[src/rtl/occ_pkg.sv]
// Shared constants for the gate occupancy controller.
// Latency: n/a (constants only).
// Backpressure: n/a.
package occ_pkg;

  // Sequencer state encoding, {a,b} progress through an entry or an exit.
  localparam logic [2:0] ST_IDLE = 3'd0;
  localparam logic [2:0] ST_EN1  = 3'd1;  // A only
  localparam logic [2:0] ST_EN2  = 3'd2;  // both
  localparam logic [2:0] ST_EN3  = 3'd3;  // B only
  localparam logic [2:0] ST_EX1  = 3'd4;  // B only
  localparam logic [2:0] ST_EX2  = 3'd5;  // both
  localparam logic [2:0] ST_EX3  = 3'd6;  // A only

  localparam int OCC_CAPACITY_DEF = 15;
  localparam int OCC_TIMEOUT_DEF  = 255;

  // Width of the in-state dwell counter used for the sequence timeout.
  localparam int TMO_W = 8;

endpackage

[src/rtl/occ_sync.sv]
// Two-flop synchronizer for one asynchronous sensor bit.
// Latency: 2 clk cycles.
// Backpressure: none; free-running, both flops reset to 0.
// Ports: clk, rst_n (async active-low), d (async input), q (synchronized output).
module occ_sync (
  input  logic clk,
  input  logic rst_n,
  input  logic d,
  output logic q
);

  logic meta;

  always_ff @(posedge clk or negedge rst_n) begin
    if (!rst_n) begin
      meta <= 1'b0;
      q    <= 1'b0;
    end else begin
      meta <= d;
      q    <= meta;
    end
  end

endmodule

[src/rtl/occupancy_ctrl.sv]
// Entry/exit sequencer for a two-beam gate; drives add/delete/load pulses and a shadow count.
// Latency: commit pulse and count update 1 cycle after the final 00 is sampled (+2 with OCC_CTRL_SYNC_EN).
// Backpressure: none; entries refused at CAPACITY and exits at zero are flagged with reject.
// Ports: clk, rst_n, sens_a (outer beam), sens_b (inner beam), clear (operator zero);
//        add/delete/load counter pulses, occupancy, full, empty, gate_open, reject, abort.
// Build option: define OCC_CTRL_SYNC_EN to pass both sensors through 2-flop synchronizers.
module occupancy_ctrl
  import occ_pkg::*;
#(
  parameter int CAPACITY = OCC_CAPACITY_DEF,
  parameter int CNT_W    = 4,
  parameter int TIMEOUT  = OCC_TIMEOUT_DEF
) (
  input  logic             clk,
  input  logic             rst_n,
  input  logic             sens_a,
  input  logic             sens_b,
  input  logic             clear,
  output logic             add,
  output logic             delete,
  output logic             load,
  output logic [CNT_W-1:0] occupancy,
  output logic             full,
  output logic             empty,
  output logic             gate_open,
  output logic             reject,
  output logic             abort
);

  logic a_s, b_s;

`ifdef OCC_CTRL_SYNC_EN
  occ_sync u_sync_a (.clk(clk), .rst_n(rst_n), .d(sens_a), .q(a_s));
  occ_sync u_sync_b (.clk(clk), .rst_n(rst_n), .d(sens_b), .q(b_s));
`else
  assign a_s = sens_a;
  assign b_s = sens_b;
`endif

  logic [2:0]       state, seq_nxt, state_nxt;
  logic [TMO_W-1:0] tmo_cnt, tmo_nxt;
  logic             commit_en, commit_ex, timed_out;
  logic [CNT_W-1:0] occ_nxt;
  logic             add_nxt, del_nxt, load_nxt, rej_nxt, abort_nxt;

  // Sensor-driven sequencing only; clear/timeout overrides are applied below.
  always_comb begin
    seq_nxt   = state;
    commit_en = 1'b0;
    commit_ex = 1'b0;
    case (state)
      ST_IDLE: begin
        if ({a_s, b_s} == 2'b10)      seq_nxt = ST_EN1;
        else if ({a_s, b_s} == 2'b01) seq_nxt = ST_EX1;
      end
      ST_EN1: begin
        if ({a_s, b_s} == 2'b11)      seq_nxt = ST_EN2;
        else if (!a_s)                seq_nxt = ST_IDLE;
      end
      ST_EN2: begin
        if ({a_s, b_s} == 2'b01)      seq_nxt = ST_EN3;
        else if ({a_s, b_s} == 2'b10) seq_nxt = ST_EN1;
        else if ({a_s, b_s} == 2'b00) seq_nxt = ST_IDLE;
      end
      ST_EN3: begin
        if ({a_s, b_s} == 2'b00) begin
          seq_nxt   = ST_IDLE;
          commit_en = 1'b1;
        end
        else if ({a_s, b_s} == 2'b11) seq_nxt = ST_EN2;
        else if ({a_s, b_s} == 2'b10) seq_nxt = ST_IDLE;
      end
      ST_EX1: begin
        if ({a_s, b_s} == 2'b11)      seq_nxt = ST_EX2;
        else if (!b_s)                seq_nxt = ST_IDLE;
      end
      ST_EX2: begin
        if ({a_s, b_s} == 2'b10)      seq_nxt = ST_EX3;
        else if ({a_s, b_s} == 2'b01) seq_nxt = ST_EX1;
        else if ({a_s, b_s} == 2'b00) seq_nxt = ST_IDLE;
      end
      ST_EX3: begin
        if ({a_s, b_s} == 2'b00) begin
          seq_nxt   = ST_IDLE;
          commit_ex = 1'b1;
        end
        else if ({a_s, b_s} == 2'b11) seq_nxt = ST_EX2;
        else if ({a_s, b_s} == 2'b01) seq_nxt = ST_IDLE;
      end
      default: seq_nxt = ST_IDLE;
    endcase
  end

  // A commit always changes state, so it can never coincide with a timeout.
  assign timed_out = (state != ST_IDLE) && (seq_nxt == state) &&
                     (tmo_cnt == TMO_W'(TIMEOUT));

  always_comb begin
    state_nxt = seq_nxt;
    tmo_nxt   = '0;
    occ_nxt   = occupancy;
    add_nxt   = 1'b0;
    del_nxt   = 1'b0;
    load_nxt  = 1'b0;
    rej_nxt   = 1'b0;
    abort_nxt = 1'b0;
    if (clear) begin
      // Wins over any same-cycle commit; the dropped commit is not a reject.
      state_nxt = ST_IDLE;
      occ_nxt   = '0;
      load_nxt  = 1'b1;
    end else if (timed_out) begin
      state_nxt = ST_IDLE;
      abort_nxt = 1'b1;
    end else begin
      if (state != ST_IDLE && seq_nxt == state) tmo_nxt = tmo_cnt + TMO_W'(1);
      if (commit_en) begin
        if (occupancy < CNT_W'(CAPACITY)) begin
          add_nxt = 1'b1;
          occ_nxt = occupancy + CNT_W'(1);
        end else begin
          rej_nxt = 1'b1;
        end
      end
      if (commit_ex) begin
        if (occupancy != '0) begin
          del_nxt = 1'b1;
          occ_nxt = occupancy - CNT_W'(1);
        end else begin
          rej_nxt = 1'b1;
        end
      end
    end
  end

  always_ff @(posedge clk or negedge rst_n) begin
    if (!rst_n) begin
      state     <= ST_IDLE;
      tmo_cnt   <= '0;
      occupancy <= '0;
      add       <= 1'b0;
      delete    <= 1'b0;
      load      <= 1'b0;
      reject    <= 1'b0;
      abort     <= 1'b0;
      full      <= 1'b0;
      empty     <= 1'b1;
      gate_open <= 1'b1;
    end else begin
      state     <= state_nxt;
      tmo_cnt   <= tmo_nxt;
      occupancy <= occ_nxt;
      add       <= add_nxt;
      delete    <= del_nxt;
      load      <= load_nxt;
      reject    <= rej_nxt;
      abort     <= abort_nxt;
      full      <= (occ_nxt == CNT_W'(CAPACITY));
      empty     <= (occ_nxt == '0);
      gate_open <= (occ_nxt != CNT_W'(CAPACITY));
    end
  end

endmodule
[config.mk]
export PLATFORM = ihp-sg13g2
export DESIGN_NAME = occupancy_ctrl
export DESIGN_NICKNAME = d
export VERILOG_FILES = /design/src/rtl/occ_pkg.sv /design/src/rtl/occ_sync.sv /design/src/rtl/occupancy_ctrl.sv
export SDC_FILE = /design/constraint.sdc
export NUM_CORES = 1
export LEC_CHECK = 0
export ABC_AREA = 1
export BUFFER_PORTS_ARGS = -buffer_cell sg13g2_buf_4
export CORE_UTILIZATION = 40
export DETAILED_ROUTE_END_ITERATION = 6
export SETUP_SLACK_MARGIN = 0.15
export SLEW_MARGIN = 20
export SYNTH_ARGS = -nofsm -noshare
export SYNTH_HDL_FRONTEND = slang
export SYNTH_HIERARCHICAL = 1
export SYNTH_SLANG_ARGS = --single-unit
[constraint.sdc]
create_clock -name clk -period 1.3 [get_ports clk]
set_input_delay 0.26 -clock clk [delete_from_list [all_inputs] [get_ports clk]]
set_output_delay 0.26 -clock clk [all_outputs]
set_load 0.005 [all_outputs]
==> summary.txt, run 1 <==
Yosys cell types: 21
Root Driver: buf_4
Antenna Diode Count: 0
Die Span Y: 110 um
Pre-Repair DR Iteration Count: 4
YS warnings: 3
post-route minimum period: 1.24 ns
Period Utilization, post-route: 0.956
synth-to-layout area growth: 26.1%
post-route ant nets: 0
Pwr Density: 473 mW/mm^2
CTS tree: built
count of final hold-check violations: 0
CP endpoint kind: flip-flop
vias per inst: 5.71
sequential element share of the synthesized area: 0.495
via count: 1,159
vias in the first global route: 1,065
# IOs: 17
core area: 0.00538 mm^2
share of cells above drive strength 1: 0.340
hold crit path type: in2reg
clk slew on worst S/H paths: 0.04 ns
WL/cell: 20.5 um
Max-Cap Viols: 0
clk_skew: 0.00190 ns
setup slack after layout: 0.0574 ns
most frequent cell after synthesis: nand2_1
n_taps: 0
Crit Path Class: reg2reg
Final Max Tran Viols: 0
RD Place Congestion: 0.467
worst endpoint data arrival time: 1.30 ns
Slew headroom: 0.900
f_max: 805 MHz
drt drc: 0
chip width: 110 um
CTS max path bufs: 2
commonest cells in the netlist: nand2_1 (33), dfrbpq_1 (23), inv_1 (23)
actual slew at the worst max-slew pin: 0.250 ns
Fin Hold WS: 0.181 ns
initial antenna violation count: 0
fin nets: 209
clock sinks: 23
# fillers: 309
Yosys top cell area share: 0.495
maximum VDD drop: 3.66 mV
top post-synthesis cells by area: dfrbpq_1 (50%), nand2_1 (11%), nor2_1 (6.4%)
cts hold-fix bufs: 0
worst slack, placed: 0.0301 ns
Row Count: 19
HPWL after DPL: 2790 um
pins over their fanout limit: 0
critical path launch point type: flip-flop
port buffer count: 16
outcome: finished, final reports clean
worst skew pair latency: 0.19 ns
drt initial violations: 95
die area: 0.0122 mm^2
Mapped Cells: 160
Critical Path RT: 1.36 ns
RSZ-0062 raised after global routing: true
total detailed-routing wirelength: 4170 um
gr ovfl total: 0
Yosys reg bits: 23
Initial Util: 0.423
GRT Resource Usage Total: 0.0464
Post-synth top flop: dfrbpq_1
crit-path max FO: 8
Leakage Power: 173 nW
post-synth top area cell: dfrbpq_1
first-pass GRT wire length: 6230 um
Netlist Area Pre-Place: 0.00228 mm^2
H-tree depth: 2
Inserted Clock Buffers: 5
final setup violation count: 0
pin count of the biggest net entering global routing: 9
Mean Syn Cell Area: 14.2 um^2
Syn Nets: 165
-- worst paths after layout --
path	startpoint	to	slack [ns]	cells past startpoint
max	state[2]$_DFF_PN0_	tmo_cnt[1]$_DFF_PN0_	0.06	10
min	clear	load$_DFF_PN0_	0.18	1
max reg2reg	state[2]$_DFF_PN0_	tmo_cnt[1]$_DFF_PN0_	0.06	10
min reg2reg	tmo_cnt[0]$_DFF_PN0_	tmo_cnt[0]$_DFF_PN0_	0.28	1
max in group asynchronous	rst_n	tmo_cnt[7]$_DFF_PN0_	0.75	2
min in group asynchronous	rst_n	load$_DFF_PN0_	0.24	1
-- layout by cell type, fill, tap and decap left out --
cell type and count:
inv_1 23, buf_4 23, nand2_1 21, dfrbpq_1 20
buf_1 18, nor2_1 16, nand2_2 14, nand3_1 12
nor2_2 8, nor3_2 6, nor3_1 5, nor2b_1 5
o21ai_1 4, a21oi_1 4, nor2b_2 4, inv_2 3
buf_8 3, dfrbpq_2 3, a21oi_2 2, a22oi_1 2
nand4_1 2, buf_2 2, inv_4 1, xnor2_1 1
nand2b_1 1
-- state kept, by name, indices dropped and copies added, names as in the netlist --
signal	count
abort	1
add	1
delete	1
empty	1
full	1
gate_open	1
load	1
occupancy	4
reject	1
state	3
tmo_cnt	8
-- logic make-up after synthesis --
family,Yosys count,synth area share
XOR/XNOR,1,0.00638
buffers and inverters,30,0.104
AND/OR/NAND/NOR,94,0.345
AO/OA/AOI/OAI,12,0.0494
flip-flops,23,0.495
-- worst max-delay path, cell delays in order (launching register included) --
cell and delay, ns:
dfrbpq_2 0.21, buf_4 0.11, buf_8 0.07, xnor2_1 0.11, nand2_2 0.08, nand3_1 0.05, nand3_1 0.08, nor2b_1 0.09
nand3_1 0.09, buf_4 0.12, nor3_1 0.09
-- through the flow --
step	cell area (um^2)	power, mW	util	setup TNS, ns	instances
floorplan	2280	1.02	-	0	160
global placement	2470	1.04	0.460	0	179
detailed placement	2470	1.05	0.460	0	179
CTS	2640	1.35	0.492	0	189
global route	2870	1.40	0.533	-0.424	203
finish	2870	1.36	0.533	0	203
-- report_power, final --
group	internal, mW	switching (mW)
Clock	0.144	0.153
Combinational	0.0394	0.0493
Sequential	0.964	0.00637
Total	1.15	0.209
-- repair_timing --
item	in CTS	in global routing
endpoints found under the hold margin	0	0
resized for setup	15	20
endpoints found under the setup margin	14	16
pin swaps	3	4
setup buffers	4	14
-- per-layer routing --
metal | routed length, um | track usage
Metal2 | 2320 | 0.122
Metal3 | 1680 | 0.0687
Metal4 | 166 | 0.00277
Metal5 | 5 | 0
-- layout make-up --
cell class              count  area, um^2  area share
clock buffers               5        72.6      0.0253
repair buffers             41         481       0.168
flip-flops and latches     23        1130       0.395
inverters                  26         152      0.0531
multi-input cells         107        1030       0.357
clock inverters             1        5.44     0.00190
Power figures use the tool's default switching activity.
==> run 2, diff against run 1 <==
--- a/config.mk
+++ b/config.mk
@@ -9,6 +9,7 @@
 export BUFFER_PORTS_ARGS = -buffer_cell sg13g2_buf_4
 export CORE_UTILIZATION = 40
 export DETAILED_ROUTE_END_ITERATION = 6
+export MAX_ROUTING_LAYER = Metal4
 export SETUP_SLACK_MARGIN = 0.15
 export SLEW_MARGIN = 20
 export SYNTH_ARGS = -nofsm -noshare
==> run 2 against run 1 <==
Against the previous run: sequential share of layout area grew 0.33 points; sequential power is essentially flat; clock power is essentially flat; wire length shrank 3.2%; utilization shrank 0.44 points; combinational power shrank 4.4%; largest cell class unchanged; maximum frequency grew 2.8%; register-to-register slack gained 0.03 ns.
==> summary.txt, run 2 (synthesis gave the netlist of run 1 again) <==
Period Utilization, post-route: 0.930 (-0.0258)
final setup violation count: 0 (unchanged)
Top reg by flops: tmo_cnt
Root Driver: buf_4
outcome: finished, final reports clean
cell internal pwr: 1.15 mW (-0.19%)
die area: 0.0122 mm^2 (unchanged)
actual slew at the worst max-slew pin: 0.246 ns (-0.00348 ns)
dpl cells: 179 (unchanged)
Inserted Clock Buffers: 5 (unchanged)
clk_skew: 0.00261 ns (+0.000710 ns)
# IOs: 17 (unchanged)
Max-Cap Viols: 0 (unchanged)
Pwr Density: 476 mW/mm^2 (+0.56%)
combinational power share: 0.063 (-0.002)
f_max: 827 MHz (+2.8%)
Flop pwr share: 0.717 (+0.002)
share of cells above drive strength 1: 0.342 (+0.00168)
CTS tree: built
maximum VDD drop: 4.11 mV (+12%)
CTS max path bufs: 2 (unchanged)
fin nets: 208 (-0.48%)
pins over their fanout limit: 0 (unchanged)
max reg flops: 8 (unchanged)
cts hold-fix bufs: 0 (unchanged)
vias per inst: 5.66 (-0.81%)
first-pass GRT wire length: 6240 um (+0.22%)
clock power share: 0.220 (about the same)
via count: 1,144 (-1.3%)
Critical Path, Cell by Cell: buf_4, buf_8, xnor2_1, nand2_2, nand3_1, nand3_1, nor2b_1, nand3_1, buf_4, nor3_1
Slowest Stage Delay on Critical Path: 0.21 ns (about the same)
switch share: 0.153 (-0.000594)
core area: 0.00538 mm^2 (unchanged)
post-route minimum period: 1.21 ns (-0.0335 ns)
clk slew on worst S/H paths: 0.04 ns (about the same)
count of final hold-check violations: 0 (unchanged)
drt initial violations: 97 (+2.1%)
post-route ant nets: 0 (unchanged)
Crit-path slowest cell: dfrbpq_2
port buffer count: 16 (unchanged)
GRT Resource Usage Total: 0.0646 (+0.0182)
H-tree depth: 2 (unchanged)
drt drc: 0 (unchanged)
Row Count: 19 (unchanged)
CP bufs+invs: 3 (unchanged)
gr ovfl total: 0 (unchanged)
HPWL after DPL: 2790 um (unchanged)
chip width: 110 um (unchanged)
Die Span Y: 110 um (unchanged)
Leakage Power: 174 nW (+0.72%)
crit-path max FO: 8 (unchanged)
Psw: 208 uW (-0.65%)
cell family with most CP delay: simple AND/OR/NAND/NOR gates
n_taps: 0 (unchanged)
top flop regs: tmo_cnt: 8 flops, occupancy: 4 flops, state: 3 flops
# fillers: 305 (-1.3%)
RD Place Congestion: 0.574 (+23%)
Slew headroom: 0.902 (+0.00139)
hold crit path type: in2reg
synth-to-layout area growth: 25.0%
pin count of the biggest net entering global routing: 9 (unchanged)
Initial Util: 0.423 (unchanged)
Final Non-Filler Cells: 202 (-0.49%)
total power: 1.35 mW (-0.26%)
commonest non-fill, non-tap cell in the layout: buf_4
WL/cell: 20.0 um (-2.7%)
Crit Path Class: reg2reg
most frequent cells in the layout: buf_4 (23), inv_1 (22), nand2_1 (21)
Critical Path RT: 1.36 ns (about the same)
CP endpoint kind: flip-flop
worst endpoint data arrival time: 1.27 ns (-0.03 ns)
initial antenna violation count: 0 (unchanged)
critical path launch point type: flip-flop
total detailed-routing wirelength: 4040 um (-3.2%)
clock sinks: 23 (unchanged)
worst skew pair latency: 0.19 ns (about the same)
Pre-Repair DR Iteration Count: 4 (unchanged)
RSZ-0062 raised after global routing: true
vias in the first global route: 1,079 (+1.3%)
Final Max Tran Viols: 0 (unchanged)
CP most frequent cell: nand3_1
Antenna Diode Count: 0 (unchanged)
-- run 2: final timing paths --
check,endpoint,slack [ns],start,cells after the start
max,tmo_cnt[5]$_DFF_PN0_,0.09,state[2]$_DFF_PN0_,10
min,load$_DFF_PN0_,0.18,clear,1
max reg2reg,tmo_cnt[5]$_DFF_PN0_,0.09,state[2]$_DFF_PN0_,10
min reg2reg,tmo_cnt[0]$_DFF_PN0_,0.28,tmo_cnt[0]$_DFF_PN0_,1
max in group asynchronous,tmo_cnt[7]$_DFF_PN0_,0.75,rst_n,2
min in group asynchronous,load$_DFF_PN0_,0.24,rst_n,1
-- run 2: cell type report --
type                            count  area [um^2]  area share
Clock inverter                      1         5.44     0.00191
Clock buffer                        5         72.6      0.0255
Inverter                           26          154      0.0542
Multi-Input combinational cell    107         1020       0.359
Sequential cell                    23         1130       0.398
Timing Repair Buffer               40          459       0.161
-- run 2: worst register-to-register path, stage by stage (launching register included) --
cell	delay [ns]
dfrbpq_2	0.21
buf_4	0.11
buf_8	0.07
xnor2_1	0.09
nand2_2	0.08
nand3_1	0.06
nand3_1	0.08
nor2b_1	0.09
nand3_1	0.09
buf_4	0.12
nor3_1	0.09
-- run 2: metrics by stage --
step	utilization	setup WS [ns]	cell area, um^2	TNS, ns	hold WS, ns
2_1_floorplan	-	0.191	2280	0	0.245
3_3_place_gp	0.460	0.0214	2470	0	0.267
3_5_place_dp	0.460	0.0301	2470	0	0.272
4_1_cts	0.492	0.137	2640	0	0.174
5_1_grt	0.529	-0.0536	2840	-0.241	0.163
6_report	0.529	0.0909	2840	0	0.182
-- run 2: power by group through the flow --
stage	Clock (mW)	Sequential (mW)	Combinational, mW
after floorplan	0	0.979	0.0444
after global placement	0	0.982	0.0621
after detailed placement	0	0.982	0.0634
after CTS	0.307	0.970	0.0687
after global routing	0.337	0.969	0.0937
final	0.298	0.970	0.0849
-- run 2: per-layer routing --
layer	wire, um	share of wire	global-route usage
Metal2	2210	0.55	0.121
Metal3	1680	0.42	0.0687
Metal4	149	0.037	0.00277
Metal5	0	0	-
-- run 2: repair_timing --
item / in CTS / in global routing
gates cloned: 0 / 0
setup buffers: 4 / 13
pin swaps: 3 / 4
resized for setup: 15 / 20
endpoints found under the setup margin: 14 / 16
==> run 3, diff against run 2 <==
--- a/config.mk
+++ b/config.mk
@@ -7,7 +7,10 @@
 export LEC_CHECK = 0
 export ABC_AREA = 1
 export BUFFER_PORTS_ARGS = -buffer_cell sg13g2_buf_4
+export CAP_MARGIN = 0
+export CORE_MARGIN = 20
 export CORE_UTILIZATION = 40
+export CTS_BUF_LIST = sg13g2_buf_4 sg13g2_buf_8
 export DETAILED_ROUTE_END_ITERATION = 6
 export MAX_ROUTING_LAYER = Metal4
 export SETUP_SLACK_MARGIN = 0.15
==> run 3 against run 2 <==
Against the previous run: largest cell class unchanged; sequential cell count is the same; combinational power fell by 3.8%; first-iteration DRC count decreased by 55%; non-clock buffer count decreased by 3; total power shrank 1.1%; clock power fell by 5%; sequential share of layout area increased by 0.10 points; clock skew up 0.0022 ns.
==> summary.txt, run 3 (synthesis gave the netlist of run 1 again) <==
core area: 0.00538 mm^2 (unchanged)
most frequent cells in the layout: inv_1 (22), buf_4 (21), dfrbpq_1 (20)
commonest non-fill, non-tap cell in the layout: inv_1
WL/cell: 20.1 um (+0.55%)
CP bufs+invs: 2 (-1)
die area: 0.0133 mm^2 (+9.3%)
Die Span Y: 115 um (+4.5%)
worst slack, placed: 0.0296 ns (-0.000418 ns)
CTS tree: built
cell family with most CP delay: simple AND/OR/NAND/NOR gates
CP endpoint kind: flip-flop
final setup TNS: 0 ns (unchanged)
Inserted Clock Buffers: 5 (unchanged)
cell internal pwr: 1.14 mW (-0.10%)
Crit-path slowest cell: dfrbpq_2
Root Driver: buf_4
Critical Path, Cell by Cell: inv_4, nor2_2, nand3_1, inv_2, nand3_1, o21ai_1, nand2_2, nor3_2, nand2_1
via count: 1,146 (+0.17%)
Flop pwr share: 0.727 (+0.010)
post-layout util: 0.528 (-0.00135)
HPWL after DPL: 2950 um (+5.9%)
combinational power share: 0.061 (-0.002)
Psw: 194 uW (-6.7%)
maximum VDD drop: 3.77 mV (-8.3%)
pin count of the biggest net entering global routing: 9 (unchanged)
switch share: 0.145 (-0.00862)
clock power share: 0.212 (-0.008)
chip width: 115 um (+4.5%)
first-pass GRT wire length: 5890 um (-5.7%)
top flop regs: tmo_cnt: 8 flops, occupancy: 4 flops, state: 3 flops
CTS max path bufs: 2 (unchanged)
cts hold-fix bufs: 0 (unchanged)
clk slew on worst S/H paths: 0.04 ns (about the same)
Initial Util: 0.423 (unchanged)
Top reg by flops: tmo_cnt
Leakage Power: 172 nW (-1.6%)
initial antenna violation count: 0 (unchanged)
f_max: 841 MHz (+1.6%)
Final Max Tran Viols: 0 (unchanged)
drt drc: 0 (unchanged)
critical path launch point type: flip-flop
Pwr Density: 471 mW/mm^2 (-0.86%)
Slowest Stage Delay on Critical Path: 0.25 ns (+0.04 ns)
count of final hold-check violations: 0 (unchanged)
worst skew pair latency: 0.19 ns (about the same)
RSZ-0062 raised after global routing: true
post-route minimum period: 1.19 ns (-0.0194 ns)
vias per inst: 5.76 (+1.7%)
Crit Path Class: reg2reg
Antenna Diode Count: 0 (unchanged)
port buffer count: 16 (unchanged)
# IOs: 17 (unchanged)
Critical Path RT: 1.37 ns (about the same)
total power: 1.34 mW (-1.1%)
gr ovfl total: 0 (unchanged)
Period Utilization, post-route: 0.915 (-0.0149)
Area after DPL: 0.00247 mm^2 (unchanged)
outcome: finished, final reports clean
fin nets: 205 (-1.4%)
pins over their fanout limit: 0 (unchanged)
RD Place Congestion: 0.619 (+7.8%)
post-route ant nets: 0 (unchanged)
final setup violation count: 0 (unchanged)
hold crit path type: in2reg
share of cells above drive strength 1: 0.372 (+0.0303)
Row Count: 19 (unchanged)
GRT Resource Usage Total: 0.0536 (-0.0110)
Max-Cap Viols: 0 (unchanged)
worst endpoint data arrival time: 1.26 ns (about the same)
crit-path max FO: 6 (-2)
drt initial violations: 44 (-55%)
CP most frequent cell: nand3_1
clock sinks: 23 (unchanged)
synth-to-layout area growth: 24.7%
Pre-Repair DR Iteration Count: 4 (unchanged)
H-tree depth: 2 (unchanged)
actual slew at the worst max-slew pin: 0.214 ns (-0.0319 ns)
Slew headroom: 0.915 (+0.0127)
clk_skew: 0.00484 ns (+0.00223 ns)
n_taps: 0 (unchanged)
setup slack after layout: 0.110 ns (+0.0194 ns)
total detailed-routing wirelength: 4000 um (-0.94%)
max reg flops: 8 (unchanged)
vias in the first global route: 1,030 (-4.5%)
fin area: 0.00284 mm^2 (-0.26%)
-- run 3: cell count changes in the layout (fill, tap and decap cells not counted) --
cell,before,now
nand2_1,21,17
nor2b_1,5,4
nor3_2,6,7
nor3_1,5,4
buf_1,17,16
nor2_2,7,8
nor2_1,17,16
nand2_2,14,18
nor2b_2,4,5
buf_4,23,21
-- run 3: area by class of cell --
class	instances	area, um^2
Fill cell	319	2540
Sequential cell	23	1130
Multi-Input combinational cell	107	1050
Timing Repair Buffer	37	423
Inverter	26	154
Clock buffer	5	72.6
Clock inverter	1	5.44
-- run 3: metrics by stage --
stage | hold WS (ns) | cells
floorplan | 0.245 | 160
CTS | 0.180 | 189
global route | 0.175 | 199
global placement | 0.263 | 179
finish | 0.186 | 199
detailed placement | 0.267 | 179
-- run 3: path summary, 6_finish.rpt --
| kind | from | endpoint | slack [ns] | cells past startpoint |
|---|---|---|---|---|
| max in group asynchronous | rst_n | tmo_cnt[6]$_DFF_PN0_ | 0.75 | 2 |
| hold / removal | clear | load$_DFF_PN0_ | 0.19 | 1 |
| setup / recovery | state[1]$_DFF_PN0_ | empty$_DFF_PN1_ | 0.11 | 9 |
| min in group asynchronous | rst_n | empty$_DFF_PN1_ | 0.27 | 1 |
| hold reg to reg | tmo_cnt[0]$_DFF_PN0_ | tmo_cnt[0]$_DFF_PN0_ | 0.28 | 1 |
| setup reg to reg | state[1]$_DFF_PN0_ | empty$_DFF_PN1_ | 0.11 | 9 |
-- run 3: timing repair --
action / in CTS / in global routing
endpoints found under the setup margin: 15 / 16
resized for setup: 16 / 26
setup buffers: 4 / 10
gates cloned: 0 / 0
pin swaps: 1 / 16
-- run 3: routing by layer --
| metal | GRT usage | part of all wire | wire (um) |
|---|---|---|---|
| Metal5 | - | 0 | 0 |
| Metal4 | 0.00246 | 0.056 | 225 |
| Metal3 | 0.0533 | 0.38 | 1510 |
| Metal2 | 0.105 | 0.56 | 2260 |
-- run 3: power groups by stage --
stage | combinational (mW) | clock, mW | sequential, mW
after detailed placement | 0.0629 | 0 | 0.982
after global routing | 0.0887 | 0.315 | 0.972
after CTS | 0.0664 | 0.293 | 0.971
after floorplan | 0.0444 | 0 | 0.979
after global placement | 0.0620 | 0 | 0.982
final | 0.0817 | 0.284 | 0.972
